$ cat config.mk
export PLATFORM = ihp-sg13g2
export DESIGN_NAME = tone_gen
export DESIGN_NICKNAME = d
export VERILOG_FILES = /design/src/rtl/tone_pkg.sv /design/src/rtl/sine_lut.sv /design/src/rtl/tone_gen.sv
export SDC_FILE = /design/constraint.sdc
export NUM_CORES = 1
export LEC_CHECK = 0
export BUFFER_PORTS_ARGS = -buffer_cell sg13g2_buf_1
export CAP_MARGIN = 15
export CORE_MARGIN = 20
export CORE_UTILIZATION = 63
export CTS_BUF_LIST = sg13g2_buf_2
export DETAILED_ROUTE_END_ITERATION = 6
export PLACE_DENSITY_LB_ADDON = 0.08
export SYNTH_ARGS = -nofsm -noshare
export SYNTH_HDL_FRONTEND = slang
export SYNTH_SLANG_ARGS = --single-unit
$ cat constraint.sdc
create_clock -name clk_144 -period 1.55 [get_ports clk_144]
set_input_delay 0.0775 -clock clk_144 [delete_from_list [all_inputs] [get_ports clk_144]]
set_output_delay 0.0775 -clock clk_144 [all_outputs]
set_load 0.1 [all_outputs]
$ cat src/rtl/tone_pkg.sv
// Shared definitions for the tone generator: tone selection, timing constants,
// the quarter-wave sine table and the phase step per tone.
package tone_pkg;

  typedef enum logic [1:0] {
    TONE_1K   = 2'd0,
    TONE_3K   = 2'd1,
    TONE_16K  = 2'd2,
    TONE_MUTE = 2'd3
  } tone_e;

  localparam int CLKS_PER_SAMPLE   = 3;
  localparam int SAMPLES_PER_CYCLE = 48;

  // First quarter of a full-scale sine, sampled at 48 points per period.
  function automatic logic signed [15:0] quarter_wave(input logic [3:0] idx);
    logic signed [15:0] val;
    case (idx)
      4'd0:    val = 16'sd0;
      4'd1:    val = 16'sd4277;
      4'd2:    val = 16'sd8481;
      4'd3:    val = 16'sd12539;
      4'd4:    val = 16'sd16384;
      4'd5:    val = 16'sd19947;
      4'd6:    val = 16'sd23170;
      4'd7:    val = 16'sd25996;
      4'd8:    val = 16'sd28377;
      4'd9:    val = 16'sd30273;
      4'd10:   val = 16'sd31650;
      4'd11:   val = 16'sd32487;
      4'd12:   val = 16'sd32767;
      default: val = 16'sd0;
    endcase
    return val;
  endfunction

  function automatic logic [5:0] tone_step(input tone_e t);
    logic [5:0] s;
    case (t)
      TONE_1K:  s = 6'd1;
      TONE_3K:  s = 6'd3;
      TONE_16K: s = 6'd16;
      default:  s = 6'd0;
    endcase
    return s;
  endfunction

endpackage

$ cat src/rtl/sine_lut.sv
// Combinational full-period sine: maps a phase index 0..47 to a signed sample
// by mirroring and negating the quarter-wave table.
module sine_lut
  import tone_pkg::*;
(
  input  logic        [5:0]  phase_i,
  output logic signed [15:0] sample_o
);

  // 12-r within a quadrant reduces to (quadrant end - k), avoiding a divider.
  always_comb begin
    sample_o = 16'sd0;
    if (phase_i < 6'd12) begin
      sample_o = quarter_wave(phase_i[3:0]);
    end else if (phase_i < 6'd24) begin
      sample_o = quarter_wave(4'(6'd24 - phase_i));
    end else if (phase_i < 6'd36) begin
      sample_o = -quarter_wave(4'(phase_i - 6'd24));
    end else if (phase_i < 6'd48) begin
      sample_o = -quarter_wave(4'(6'd48 - phase_i));
    end
  end

endmodule

$ cat src/rtl/tone_gen.sv
// Test-tone source: a sample-rate divider, a phase accumulator stepping through
// a 48-point sine, and registered attenuated output with a one-cycle strobe.
module tone_gen #(
  parameter int CLKS_PER_SAMPLE   = tone_pkg::CLKS_PER_SAMPLE,
  parameter int SAMPLES_PER_CYCLE = tone_pkg::SAMPLES_PER_CYCLE
) (
  input  logic               clk_144,
  input  logic               reset,
  input  logic               enable,
  input  logic        [1:0]  tone,
  input  logic        [2:0]  atten,
  output logic               sample_valid,
  output logic signed [15:0] toneOut
);
  import tone_pkg::*;

  localparam int DIV_W = (CLKS_PER_SAMPLE > 1) ? $clog2(CLKS_PER_SAMPLE) : 1;
  localparam logic [DIV_W-1:0] DIV_LAST = DIV_W'(CLKS_PER_SAMPLE - 1);
  localparam logic [6:0]       PH_WRAP  = 7'(SAMPLES_PER_CYCLE);

  logic        [DIV_W-1:0] div_q, div_d;
  logic        [5:0]       phase_q, phase_d;
  logic signed [15:0]      tone_out_q, tone_out_d;
  logic                    valid_q, valid_d;

  logic signed [15:0] sine_s;
  logic        [6:0]  phase_sum;
  logic        [5:0]  step;
  tone_e              tone_sel;
  logic               strobe;

  sine_lut u_sine_lut (
    .phase_i  (phase_q),
    .sample_o (sine_s)
  );

  // sample_valid is a bare strobe with no ready: the consumer must take
  // toneOut in the cycle sample_valid is high; toneOut holds until the next one.
  always_comb begin
    tone_sel   = tone_e'(tone);
    step       = tone_step(tone_sel);
    phase_sum  = {1'b0, phase_q} + {1'b0, step};
    strobe     = enable && (div_q == DIV_LAST);
    div_d      = div_q;
    phase_d    = phase_q;
    tone_out_d = tone_out_q;
    valid_d    = 1'b0;
    if (enable) begin
      div_d = strobe ? '0 : div_q + DIV_W'(1);
    end
    if (strobe) begin
      valid_d    = 1'b1;
      tone_out_d = (tone_sel == TONE_MUTE) ? 16'sd0 : (sine_s >>> atten);
      phase_d    = (phase_sum >= PH_WRAP) ? 6'(phase_sum - PH_WRAP) : phase_sum[5:0];
    end
  end

  always_ff @(posedge clk_144) begin
    if (reset) begin
      div_q      <= '0;
      phase_q    <= '0;
      tone_out_q <= '0;
      valid_q    <= 1'b0;
    end else begin
      div_q      <= div_d;
      phase_q    <= phase_d;
      tone_out_q <= tone_out_d;
      valid_q    <= valid_d;
    end
  end

  assign sample_valid = valid_q;
  assign toneOut      = tone_out_q;

endmodule

# --- After elaboration in Yosys (flattened, before gate mapping) ---
# Memory sizes are Yosys's and may differ from the RTL's. A register that Yosys moved wholly into a read port is not among the register bits.
# Index checks and enable logic that the tools add are counted.
totals:
  in_bits: 8
  mem_count: 4
  reg_bits: 25
  out_inout_bits: 17
  romBits: 960
  word_cells: 46
classes:
  n_shift: 1
  add_sub_neg: 8
  reduce_logical: 2
  eq_ne: 4
  muxes: 18
  n_lt_le_gt_ge: 5
mem_list:
  columns: ["name", "words", "width", "rd", "rd_clocked_by_memory_dff", "wr", "line", "rtl"]
  rows:
  - ["(no name shown)", 16, 15, 1, 1, 0, "tone_pkg.sv:18", "case (idx)"]
  - ["(no name shown)", 16, 15, 1, 0, 0, "tone_pkg.sv:18", null]
  - ["(no name shown)", 16, 15, 1, 0, 0, "tone_pkg.sv:18", null]
  - ["(no name shown)", 16, 15, 1, 0, 0, "tone_pkg.sv:18", null]
ops:
  columns: ["operator", "n"]
  rows:
  - ["16-bit 2-to-1 mux", 12]
  - ["16-bit negation", 2]
  - ["16-bit by 3-bit >>> shifter with 16-bit output", 1]
  - ["5-bit case mux with 3 select lines", 1]
  - ["6-bit < comparator, second input constant", 2]
  - ["4-bit 2-to-1 mux", 2]
  - ["6-bit by 5-bit adder with 7-bit output", 1]
  - ["7-bit by 6-bit greater-or-equal comparator with 1-bit output, second input constant", 1]
  - ["2-bit equality test, second input constant", 3]
  - ["6-bit by 4-bit < comparator with 1-bit output, second input constant", 1]
  - ["6-bit by 5-bit < comparator with 1-bit output, second input constant", 1]
  - ["6-bit 2-to-1 mux", 1]
  - ["6-bit subtractor, second input constant", 1]
  - ["1-bit by 4-bit subtractor with 4-bit output, first input constant", 1]
  - ["4-bit subtractor, first input constant", 1]
  - ["4-bit subtractor, second input constant", 1]
  - ["2-bit by 1-bit adder with 2-bit output, second input constant", 1]
  - ["2-bit by 1-bit equality test with 1-bit output, second input constant", 1]
  - ["2-bit logical NOT", 1]
  - ["2-bit 2-to-1 mux", 1]
  - ["1-bit logical AND", 1]
  - ["1-bit 2-to-1 mux", 1]

# --- Longest topological paths before layout ---
# Gate-level depths: netlist of the first run.
# An unclocked memory read counts as a cell.
depth:
  word_depth: 13
  ltp_mapped: 11

# --- By module ---
# A second synthesis of the first run with hierarchy kept.
hier_totals:
  hier_cells: 362
  area_unflattened_um2: 4896.0
by_module_without_submodules:
  columns: ["module", "cells_per_inst", "seq_area_each_um2", "n_inst", "area_each_um2"]
  rows:
  - ["tone_gen", 178, 1224.7, 1, 3022.3]
  - ["sine_lut", 184, 0.0, 1, 1873.7]

# --- Worst setup path after synthesis of the first run ---
# OpenSTA, ideal clock, no wires.
synth_timing:
  path_type: "flip-flop to flip-flop"
  start: "register phase_q[2]"
  end: "register tone_out_q[5] (netlist: toneOut[5])"
  t_arrival_ns: 1.209
  period_less_slack_ns: 1.328
  n_path_buf: 2
  path_slack_ns: 0.222
  setup_time_ns: 0.119
  path_stages_with_launch: 10
  path_cell_list: "dfrbpq_1 -> buf_16 -> and2_2 -> buf_8 -> nor2_2 -> a22oi_1 -> nand3_1 -> mux4_1 -> mux2_1 -> a21o_1"
synth_via:
  elab_chain_cells: 13
  word_cells_on_any_way: 25
  cone_classes: "add/sub: 5; order compare: 4; shift: 1; mux: 12; memory: 3"
synth_lines:
  columns: ["item", "line", "rtl"]
  rows:
  - ["from (decl)", "tone_gen.sv:22", "logic [5:0] phase_q, phase_d;"]
  - ["from (signal assigned)", "tone_gen.sv:66", "phase_q <= phase_d;"]
  - ["1-bit by 4-bit subtractor with 4-bit output", "sine_lut.sv:20", "sample_o = -quarter_wave(4'(6'd48 - phase_i));"]
  - ["memory read 16 x 15 bit", null, null]
  - ["16-bit 2-to-1 mux", "sine_lut.sv:19", "end else if (phase_i < 6'd48) begin"]
  - ["16-bit 2-to-1 mux", "sine_lut.sv:17", "end else if (phase_i < 6'd36) begin"]
  - ["16-bit 2-to-1 mux", "sine_lut.sv:15", "end else if (phase_i < 6'd24) begin"]
  - ["16-bit 2-to-1 mux", "sine_lut.sv:13", "if (phase_i < 6'd12) begin"]
  - ["16-bit negation", "sine_lut.sv:20", null]
  - ["16-bit 2-to-1 mux", "sine_lut.sv:19", null]
  - ["16-bit 2-to-1 mux", "sine_lut.sv:17", null]
  - ["16-bit 2-to-1 mux", "sine_lut.sv:15", null]
  - ["16-bit 2-to-1 mux *", "sine_lut.sv:13", null]
  - ["16-bit by 3-bit >>> shifter with 16-bit output *", "tone_gen.sv:53", "tone_out_d = (tone_sel == TONE_MUTE) ? 16'sd0 : (sine_s >>> atten);"]
  - ["16-bit 2-to-1 mux *", "tone_gen.sv:53", null]
  - ["to (signal assigned)", "tone_gen.sv:67", "tone_out_q <= tone_out_d;"]
  - ["to (decl)", "tone_gen.sv:23", "logic signed [15:0] tone_out_q, tone_out_d;"]
# Every way passes the cells marked *; elsewhere a longest branch is shown, timed or not. The select of a mux whose other input is x is not followed.
# A chain may end at the register's enable or synchronous reset.

# --- Final worst setup path of the first run ---
layout_timing:
  start: "register phase_q[4]"
  end: "register tone_out_q[5] (netlist: toneOut[5])"
layout_via:
  elab_chain_cells: 7
  word_cells_on_any_way: 10
  cone_classes: "order compare: 4; shift: 1; mux: 5"
layout_lines:
  columns: ["item", "line"]
  rows:
  - ["6-bit < comparator", "sine_lut.sv:19"]
  - ["16-bit 2-to-1 mux", "sine_lut.sv:19"]
  - ["16-bit 2-to-1 mux", "sine_lut.sv:17"]
  - ["16-bit 2-to-1 mux", "sine_lut.sv:15"]
  - ["16-bit 2-to-1 mux *", "sine_lut.sv:13"]
  - ["16-bit by 3-bit >>> shifter with 16-bit output *", "tone_gen.sv:53"]
  - ["16-bit 2-to-1 mux *", "tone_gen.sv:53"]
# Every way passes the cells marked *; elsewhere a longest branch is shown, timed or not.

==> run_results.csv, run 1 <==
group,metric,value,unit
detailed_routing,post_drt_via_cell_ratio,6.84,
critical_path,cp-end-kind,"register",
sta,tightest_slew,0.428,ns
die,taps,0,
min_path,hold_class,"input port to register",
die,rows,25,
die,die_x,140,um
power_and_ir_drop,finalPower,1.92,mW
global_route,grt_max_degree,9,
detailed_routing,dr.pass1.iters,4,
critical_path,reg2reg_from,"phase_q[4]",
critical_path,worstPathCellList,"buf_1 > nor2b_1 > buf_2 > buf_1 > a22oi_1 > o21ai_1 > buf_2 > mux4_1 > mux2_1 > a21o_1",
finish,multi_input_area,3630,um2
finish,layout_common_cells,"buf_1, o21ai_1, nand2_1, tiehi, nor2_1",
finish,layout_commonest_cell,"buf_1",
synth,postSynthCellCount,448,
sta,hold_viol,0,
run_status,status,"completed",
finish,drive_gt1_frac,0.130,
synth,syn_area,6290,um2
critical_path,rrSetupSlack,0.03,ns
global_route,grt_first_pass_wirelength,21500,um
placed_design,io_buffers,24,
critical_path,slowest_delay,0.22,ns
finish,ff_latch_area,1970,um2
sta,fin_tns_setup,0,ns
detailed_routing,drc,0,
die,start_util,0.670,
detailed_routing,via_count,3836,
finish,n_fill_cell,463,
synth,yosys_warnings,1,
finish,synthToLayoutAreaGrowth,11.4,%
die,dieArea,19600,um2
global_route,grt-ovfl-total,0,
synth,yosys.area_share.xor_xnor,0.0139,
die,fp.dieH,140,um
sta,setup_ws,0.0269,ns
critical_path,crit_type,"register to register",
sta,fmax,657,MHz
synth,ys_types,38,
critical_path,critical_path.max_fanout,5,
synth,synth_compound_area_frac,0.232,
critical_path,critical_path_arrival,1.66,ns
critical_path,crit_buf_inv,4,
placed_design,pre_cts_slack,0.0170,ns
critical_path,reg2regPathDepth,10,
global_route,grt_pass1_vias,3569,
flow_run,cap_viol_max_count,0,
critical_path,required,1.68,ns
synth,synth_comb_area_leader,"simple AND/OR/NAND/NOR gates",
die,boundaryPins,25,
finish,final_area,7010,um2
placed_design,gp_congestion,0.513,
die,core_area,9390,um2
finish,diodes,0,
critical_path,start_kind,"register",
sta,setup_viol,0,
synth,synth-seq-area-share,0.312,
power_and_ir_drop,powerDensity,275,nW/um2
sta,rsz0062_at_grt,"true",
global_route,antenna_found_initial,0,
power_and_ir_drop,ir_drop,3.69,mV
global_route,grtUsageTotal,0.0943,
critical_path,cpMaxStageDelayCell,"dfrbpq_2",
synth,synth-simple-area-share,0.249,
min_path,min_path_cells,2,
cts,clkSlewWorstSetupHoldPaths,0.06,ns
placed_design,placed_area,6730,um2
cts,cts_tree,"done",
cts,cts_htree_levels,3,
cts,cts_buffer_depth,2,
cts,cts.sinks,40,
cts,cts_buffers,9,
critical_path,worst_r2r_endpoint,"toneOut[5]",
cts,root_buffer,"buf_2",
critical_path,cp_top_family,"buffers and inverters",
detailed_routing,routed_wl,13800,um
sta,slew_violations,0,
finish,fin_nets,571,
synth,yosys_register_bits,40,
detailed_routing,post_drt_wl_per_cell,24.5,um
placed_design,dp_hpwl,10700,um
power_and_ir_drop,power.leakage,180,nW
sta,period_minus_slack,1.52,ns
detailed_routing,first_iter_violations,398,
cts,clock_latency,0.25,ns
min_path,worstHoldStart,"reset",
synth,synth_area_per_cell,14.0,um2
min_path,worstHoldEndpoint,"toneOut[11]",
sta,fin_crit_sh,0.983,
sta,drv_fanout,0,
sta,skew,0.0126,ns
cts,hold_buffers,0,
synth,synthMuxAreaShare,0.0745,
sta,relSlewSlack,0.829,
detailed_routing,ant_nets,0,
## kinds of logic after synthesis
group | after synthesis
xor+xnor | 6
simple gates | 180
flops | 40
other cells | 1
compound gates | 139
buf+inv | 65
mux | 17
## repair_timing
action,4_1_cts,5_1_grt
setup buffers,0,14
pin swaps,0,10
setup endpoints to repair,1,21
resized for setup,1,30
## worst max path at each step
stage,endpoint,from,cells after the start
after floorplan,toneOut[5],phase_q[2],9
after global placement,toneOut[0],phase_q[2],9
after detailed placement,toneOut[0],phase_q[2],9
after CTS,toneOut[5],phase_q[0],8
after global routing,toneOut[0],phase_q[4],9
final,toneOut[5],phase_q[4],10
## per-stage QoR
step / std cells / utilization / hold slack (ns)
floorplan: 487 / - / 0.196
global placement: 538 / 0.717 / 0.260
detailed placement: 538 / 0.717 / 0.272
CTS: 547 / 0.726 / 0.00296
global route: 561 / 0.746 / 0.0108
finish: 561 / 0.746 / 0.0118
## power breakdown
group          internal, mW  switching, mW  total, mW
Sequential             1.40        0.00485       1.40
Combinational        0.0782          0.114      0.192
Clock                 0.114          0.215      0.330
## per-layer routing
| layer | up-vias | share of wire | GRT usage | wire (um) |
|---|---|---|---|---|
| Metal1 | 1816 | - | - | - |
| Metal2 | 1773 | 0.48 | 0.237 | 6660 |
| Metal3 | 238 | 0.42 | 0.144 | 5780 |
| Metal4 | 9 | 0.093 | 0.00836 | 1280 |
| Metal5 | - | 0.0038 | 0 | 53 |
## cell usage after synthesis (all sizes together)
cell type  count  area, um2
mux4           8        305
a21oi         27        250
dfrbpq        40       1960
nor4           4       43.5
or2            5       45.4
a221oi        15        218
or3            4       50.8
nand3         16        145
inv           21        123
nand3b         6       76.2
nor2          43        327
o21ai         49        445
nand2b        10        102
and4           1       14.5
xnor2          5       72.6
nor2b         18        163
buf           44        615
mux2           9        163
nand4          3       32.7
a21o          13        165
nand2         42        308
nor3          14        127
tiehi          1       7.26
a22oi         35        380
and3           1       12.7
and2          13        120
xor2           1       14.5
## cell type report
class                      count  area share
multi-input combinational    342       0.518
sequential                    40       0.281
timing repair buffer         109       0.129
tie                           40      0.0414
clock buffer                   9      0.0117
inverter                      21      0.0184
(Power assumes the default switching activity.)
==> run 2: changes to the inputs <==
- CORE_UTILIZATION: 63 -> 62
- CTS_BUF_LIST: sg13g2_buf_2 -> sg13g2_buf_8 sg13g2_buf_16
==> run 2 against run 1 <==
Compared with the run above: core utilization rose by 0.40 points; non-clock buffer count decreased by 5; worst hold slack improved by 0.13 ns; maximum frequency is 2.2% higher; critical path type unchanged; routed wire length is 1.9% higher; final area grew 1.5%; largest power group unchanged; via count down 4.5%.
==> run_results.csv, run 2 (synthesis gave the netlist of run 1 again) <==
group,metric,value,unit
run_status,status,"completed",
die,dieArea,19800,um2
detailed_routing,post_drt_wl_per_cell,25.2,um
global_route,grt_pass1_vias,3569,
critical_path,reg2regPathDepth,9,
finish,fin_nets,566,
sta,rsz0062_at_grt,"true",
die,rows,25,
placed_design,gp_congestion,0.498,
detailed_routing,post_drt_via_cell_ratio,6.59,
critical_path,rrSetupSlack,0.06,ns
finish,diodes,0,
die,taps,0,
critical_path,critical_path.max_fanout,8,
sta,fmax,671,MHz
min_path,hold_class,"input port to register",
cts,clkSlewWorstSetupHoldPaths,0.03,ns
power_and_ir_drop,powerDensity,323,nW/um2
die,fp.dieH,141,um
finish,layout_common_cells,"buf_1, o21ai_1, nand2_1, tiehi, nor2_1",
cts,clock_latency,0.17,ns
global_route,grt_max_degree,9,
die,boundaryPins,25,
power_and_ir_drop,ir_drop,3.86,mV
detailed_routing,first_iter_violations,324,
flow_run,cap_viol_max_count,0,
global_route,grt-ovfl-total,0,
critical_path,reg2reg_from,"phase_q[4]",
cts,cts_htree_levels,3,
critical_path,start_kind,"register",
placed_design,io_buffers,24,
detailed_routing,ant_nets,0,
sta,hold_viol,0,
finish,final_cells,556,
global_route,grtUsageTotal,0.0971,
sta,setup_viol,0,
sta,skew,0.00645,ns
sta,fin_tns_setup,0,ns
die,start_util,0.663,
placed_design,placed_area,6760,um2
power_and_ir_drop,power.leakage,186,nW
detailed_routing,drc,0,
cts,cts_buffers,9,
cts,cts_tree,"done",
min_path,min_path_cells,3,
detailed_routing,routed_wl,14000,um
cts,root_buffer,"buf_8",
sta,period_minus_slack,1.49,ns
sta,relSlewSlack,0.824,
sta,timing.hold.ws,0.141,ns
critical_path,crit_type,"register to register",
finish,drive_gt1_frac,0.115,
cts,cts.sinks,40,
power_and_ir_drop,p_comb_frac,0.084,
sta,tightest_slew,0.440,ns
sta,fin_crit_sh,0.962,
sta,drv_fanout,0,
power_and_ir_drop,pwr-share-clk,0.300,
cts,cts_buffer_depth,2,
sta,setup_ws,0.0591,ns
power_and_ir_drop,p_switching,0.383,mW
global_route,grt_first_pass_wirelength,22100,um
critical_path,required,1.61,ns
detailed_routing,dr.pass1.iters,5,
critical_path,critical_path_arrival,1.55,ns
power_and_ir_drop,p_seq_frac,0.616,
power_and_ir_drop,p_sw_frac,0.167,
finish,layout_commonest_cell,"buf_1",
sta,slew_violations,0,
die,core_area,9480,um2
placed_design,pre_cts_slack,-0.0151,ns
min_path,worstHoldEndpoint,"div_q[1]",
power_and_ir_drop,p_int,1.92,mW
critical_path,cp-end-kind,"register",
cts,hold_buffers,0,
finish,final_area,7110,um2
placed_design,dp_cells,542,
global_route,antenna_found_initial,0,
critical_path,worst_r2r_endpoint,"toneOut[5]",
detailed_routing,via_count,3665,
placed_design,dp_hpwl,10800,um
min_path,worstHoldStart,"enable",
die,die_x,141,um
finish,synthToLayoutAreaGrowth,13.1,%
[run 2: through the flow]
stage | power [mW] | util
6_report | 2.30 | 0.750
5_1_grt | 2.37 | 0.750
4_1_cts | 2.30 | 0.736
3_5_place_dp | 1.61 | 0.713
3_3_place_gp | 1.61 | 0.713
2_1_floorplan | 1.57 | -
[run 2: repair_timing]
item                       in CTS  in global routing
gates resized for setup         2                 25
setup buffers                   0                  5
hold endpoints to repair        0                  0
setup endpoints to repair       2                 28
pin swaps                       0                  7
[run 2: power by group through the flow]
stage	logic [mW]	clock network (mW)	registers, mW
after floorplan	0.142	0	1.43
after global placement	0.178	0	1.43
after detailed placement	0.182	0	1.43
after CTS	0.182	0.702	1.42
after global routing	0.208	0.742	1.42
final	0.193	0.690	1.42
[run 2: how the worst max path moves through the flow]
stage	from	end	slack, ns	depth (start not counted)
after detailed placement	phase_q[1]	toneOut[5]	-0.02	8
after CTS	phase_q[0]	register	0.02	10
after global routing	phase_q[4]	toneOut[11]	-0.04	9
final	phase_q[4]	toneOut[5]	0.06	9
after global placement	phase_q[2]	toneOut[0]	-0.02	9
after floorplan	phase_q[2]	toneOut[5]	0.22	9
[run 2: worst max-delay path: stages (launching register included)]
cell,delay (ns)
dfrbpq_2,0.24
buf_8,0.11
buf_2,0.09
and2_1,0.08
a22oi_1,0.09
a21o_1,0.12
and4_2,0.22
mux4_1,0.22
mux2_1,0.12
a21o_1,0.10
[run 2: final cells by class]
type | instances | area (um2)
Tie cell | 40 | 290
Sequential cell | 40 | 1970
Fill cell | 448 | 2370
Inverter | 21 | 125
Multi-Input combinational cell | 342 | 3620
Clock buffer | 9 | 212
Timing Repair Buffer | 104 | 893
[run 2: layer usage]
| metal | GRT usage | wire length [um] |
|---|---|---|
| Metal2 | 0.243 | 7020 |
| Metal3 | 0.151 | 5960 |
| Metal4 | 0.00572 | 973 |
| Metal5 | 0.000182 | 77 |
==> run 3: changes to the inputs <==
- CORE_ASPECT_RATIO: not set -> 1.2
- CTS_BUF_LIST: sg13g2_buf_8 sg13g2_buf_16 -> not set
==> run 3 against run 2 <==
Compared with the run above: final area decreased by 0.74%; critical path depth decreased by 1; non-clock buffer count up 6; worst setup slack improved by 0.0015 ns; sequential share of layout area increased by 0.21 points; combinational power is essentially flat; via count grew 2.4%; sequential cell count unchanged; critical endpoint unchanged.
==> run_results.csv, run 3 (synthesis gave the netlist of run 1 again) <==
group,metric,value,unit
run_status,status,"completed",
sta,setup_ws,0.0606,ns
sta,fin_tns_setup,0,ns
critical_path,crit_type,"register to register",
power_and_ir_drop,powerDensity,291,nW/um2
critical_path,critical_path.max_fanout,8,
global_route,antenna_found_initial,0,
finish,layout_common_cells,"buf_1, o21ai_1, nand2_1, tiehi, nor2_1",
placed_design,dp_hpwl,11100,um
critical_path,worstPathCellList,"buf_4 > nand2_2 > mux2_1 > a22oi_1 > nand2_1 > mux4_1 > mux2_1 > a21o_1",
sta,tightest_slew,0.428,ns
cts,cts_buffers,9,
critical_path,rrSetupSlack,0.06,ns
placed_design,gp_congestion,0.499,
die,die_x,132,um
detailed_routing,dr.pass1.iters,4,
placed_design,io_buffers,24,
detailed_routing,routed_wl,13900,um
power_and_ir_drop,power.leakage,197,nW
sta,fmax,671,MHz
global_route,grt_first_pass_wirelength,21800,um
critical_path,cp-end-kind,"register",
die,boundaryPins,25,
sta,period_minus_slack,1.49,ns
placed_design,pre_cts_slack,0.0187,ns
sta,relSlewSlack,0.829,
critical_path,crit_start,"phase_q[2]",
power_and_ir_drop,ir_drop,5.20,mV
cts,cts_tree,"done",
die,core_area,9700,um2
detailed_routing,ant_nets,0,
die,rows,28,
cts,cts_buffer_depth,2,
critical_path,crit_end,"toneOut[5]",
cts,cts.sinks,40,
cts,hold_buffers,0,
finish,drive_gt1_frac,0.103,
detailed_routing,first_iter_violations,383,
sta,fin_crit_sh,0.961,
critical_path,required,1.67,ns
sta,slew_violations,0,
finish,fin_util,0.727,
sta,setup_viol,0,
critical_path,worst_r2r_endpoint,"toneOut[5]",
placed_design,placed_area,6810,um2
critical_path,cpMaxStageDelayCell,"mux4_1",
min_path,hold_class,"input port to register",
critical_path,reg2reg_from,"phase_q[2]",
detailed_routing,post_drt_wl_per_cell,24.7,um
detailed_routing,post_drt_via_cell_ratio,6.68,
die,dieArea,19800,um2
finish,fin_nets,572,
sta,drv_fanout,0,
finish,final_area,7060,um2
finish,diodes,0,
flow_run,cap_viol_max_count,0,
global_route,grt-ovfl-total,0,
finish,synthToLayoutAreaGrowth,12.3,%
die,fp.dieH,150,um
sta,hold_viol,0,
die,start_util,0.648,
die,taps,0,
global_route,grt_pass1_vias,3509,
critical_path,critPathMostFrequentCell,"mux2_1",
global_route,grt_max_degree,9,
cts,root_buffer,"buf_4",
cts,clock_latency,0.23,ns
critical_path,reg2regPathDepth,8,
sta,skew,0.00732,ns
finish,layout_commonest_cell,"buf_1",
finish,final_cells,562,
detailed_routing,drc,0,
critical_path,slowest_delay,0.23,ns
power_and_ir_drop,finalPower,2.05,mW
cts,cts_htree_levels,3,
cts,clkSlewWorstSetupHoldPaths,0.05,ns
detailed_routing,via_count,3754,
global_route,grtUsageTotal,0.0966,
critical_path,critical_path_arrival,1.61,ns
placed_design,dp_cells,549,
sta,timing.hold.ws,0.0740,ns
critical_path,start_kind,"register",
==> run 3: changes by cell type in the layout (fill, tap and decap cells not counted), moves of 2 or more <==
cell / delta
nor2b_2: +2
buf_1: +11
nor2b_1: -2
buf_8: -9
buf_4: +9
buf_2: -5
==> run 3: report_power, final <==
| group | switching (mW) | internal, mW | total, mW |
|---|---|---|---|
| sequential | 0.00553 | 1.41 | 1.41 |
| combinational | 0.114 | 0.0769 | 0.191 |
| clock | 0.237 | 0.213 | 0.450 |
| total | 0.357 | 1.70 | 2.05 |
==> run 3: layer usage <==
layer | global-route usage | wire length (um)
Metal5 | 0 | 26
Metal4 | 0.0142 | 1410
Metal3 | 0.132 | 5480
Metal2 | 0.262 | 6970
==> run 3: what timing repair did <==
| item | in CTS | in global routing |
|---|---|---|
| setup buffers | 0 | 4 |
| gates resized for setup | 0 | 25 |
| setup endpoints to repair | 0 | 20 |
==> run 3: worst min-delay path by stage <==
stage / end / startpoint / cells after the start / slack (ns)
after floorplan: div_q[1] / enable / 2 / 0.20
final: div_q[1] / enable / 3 / 0.07
after global routing: div_q[1] / enable / 3 / 0.06
after detailed placement: toneOut[6] / toneOut[6] / 2 / 0.27
after global placement: toneOut[8] / toneOut[8] / 2 / 0.27
after CTS: div_q[1] / enable / 3 / 0.06
==> run 3: cell type report <==
type                    instances  area (um2)
clock buffers                   9         131
fillers                       491        2650
inverters                      21         127
multi-input cells             342        3610
flip-flops and latches         40        1970
tie cells                      40         290
repair buffers                110         927
==> run 3: critical path, delay by kind of cell (launching register included) <==
kind / cells / cell delay [ns]
AO/OA/AOI/OAI: 2 / 0.26
buffers and inverters: 1 / 0.13
flip-flops: 1 / 0.22
multiplexers: 3 / 0.50
AND/OR/NAND/NOR: 2 / 0.27
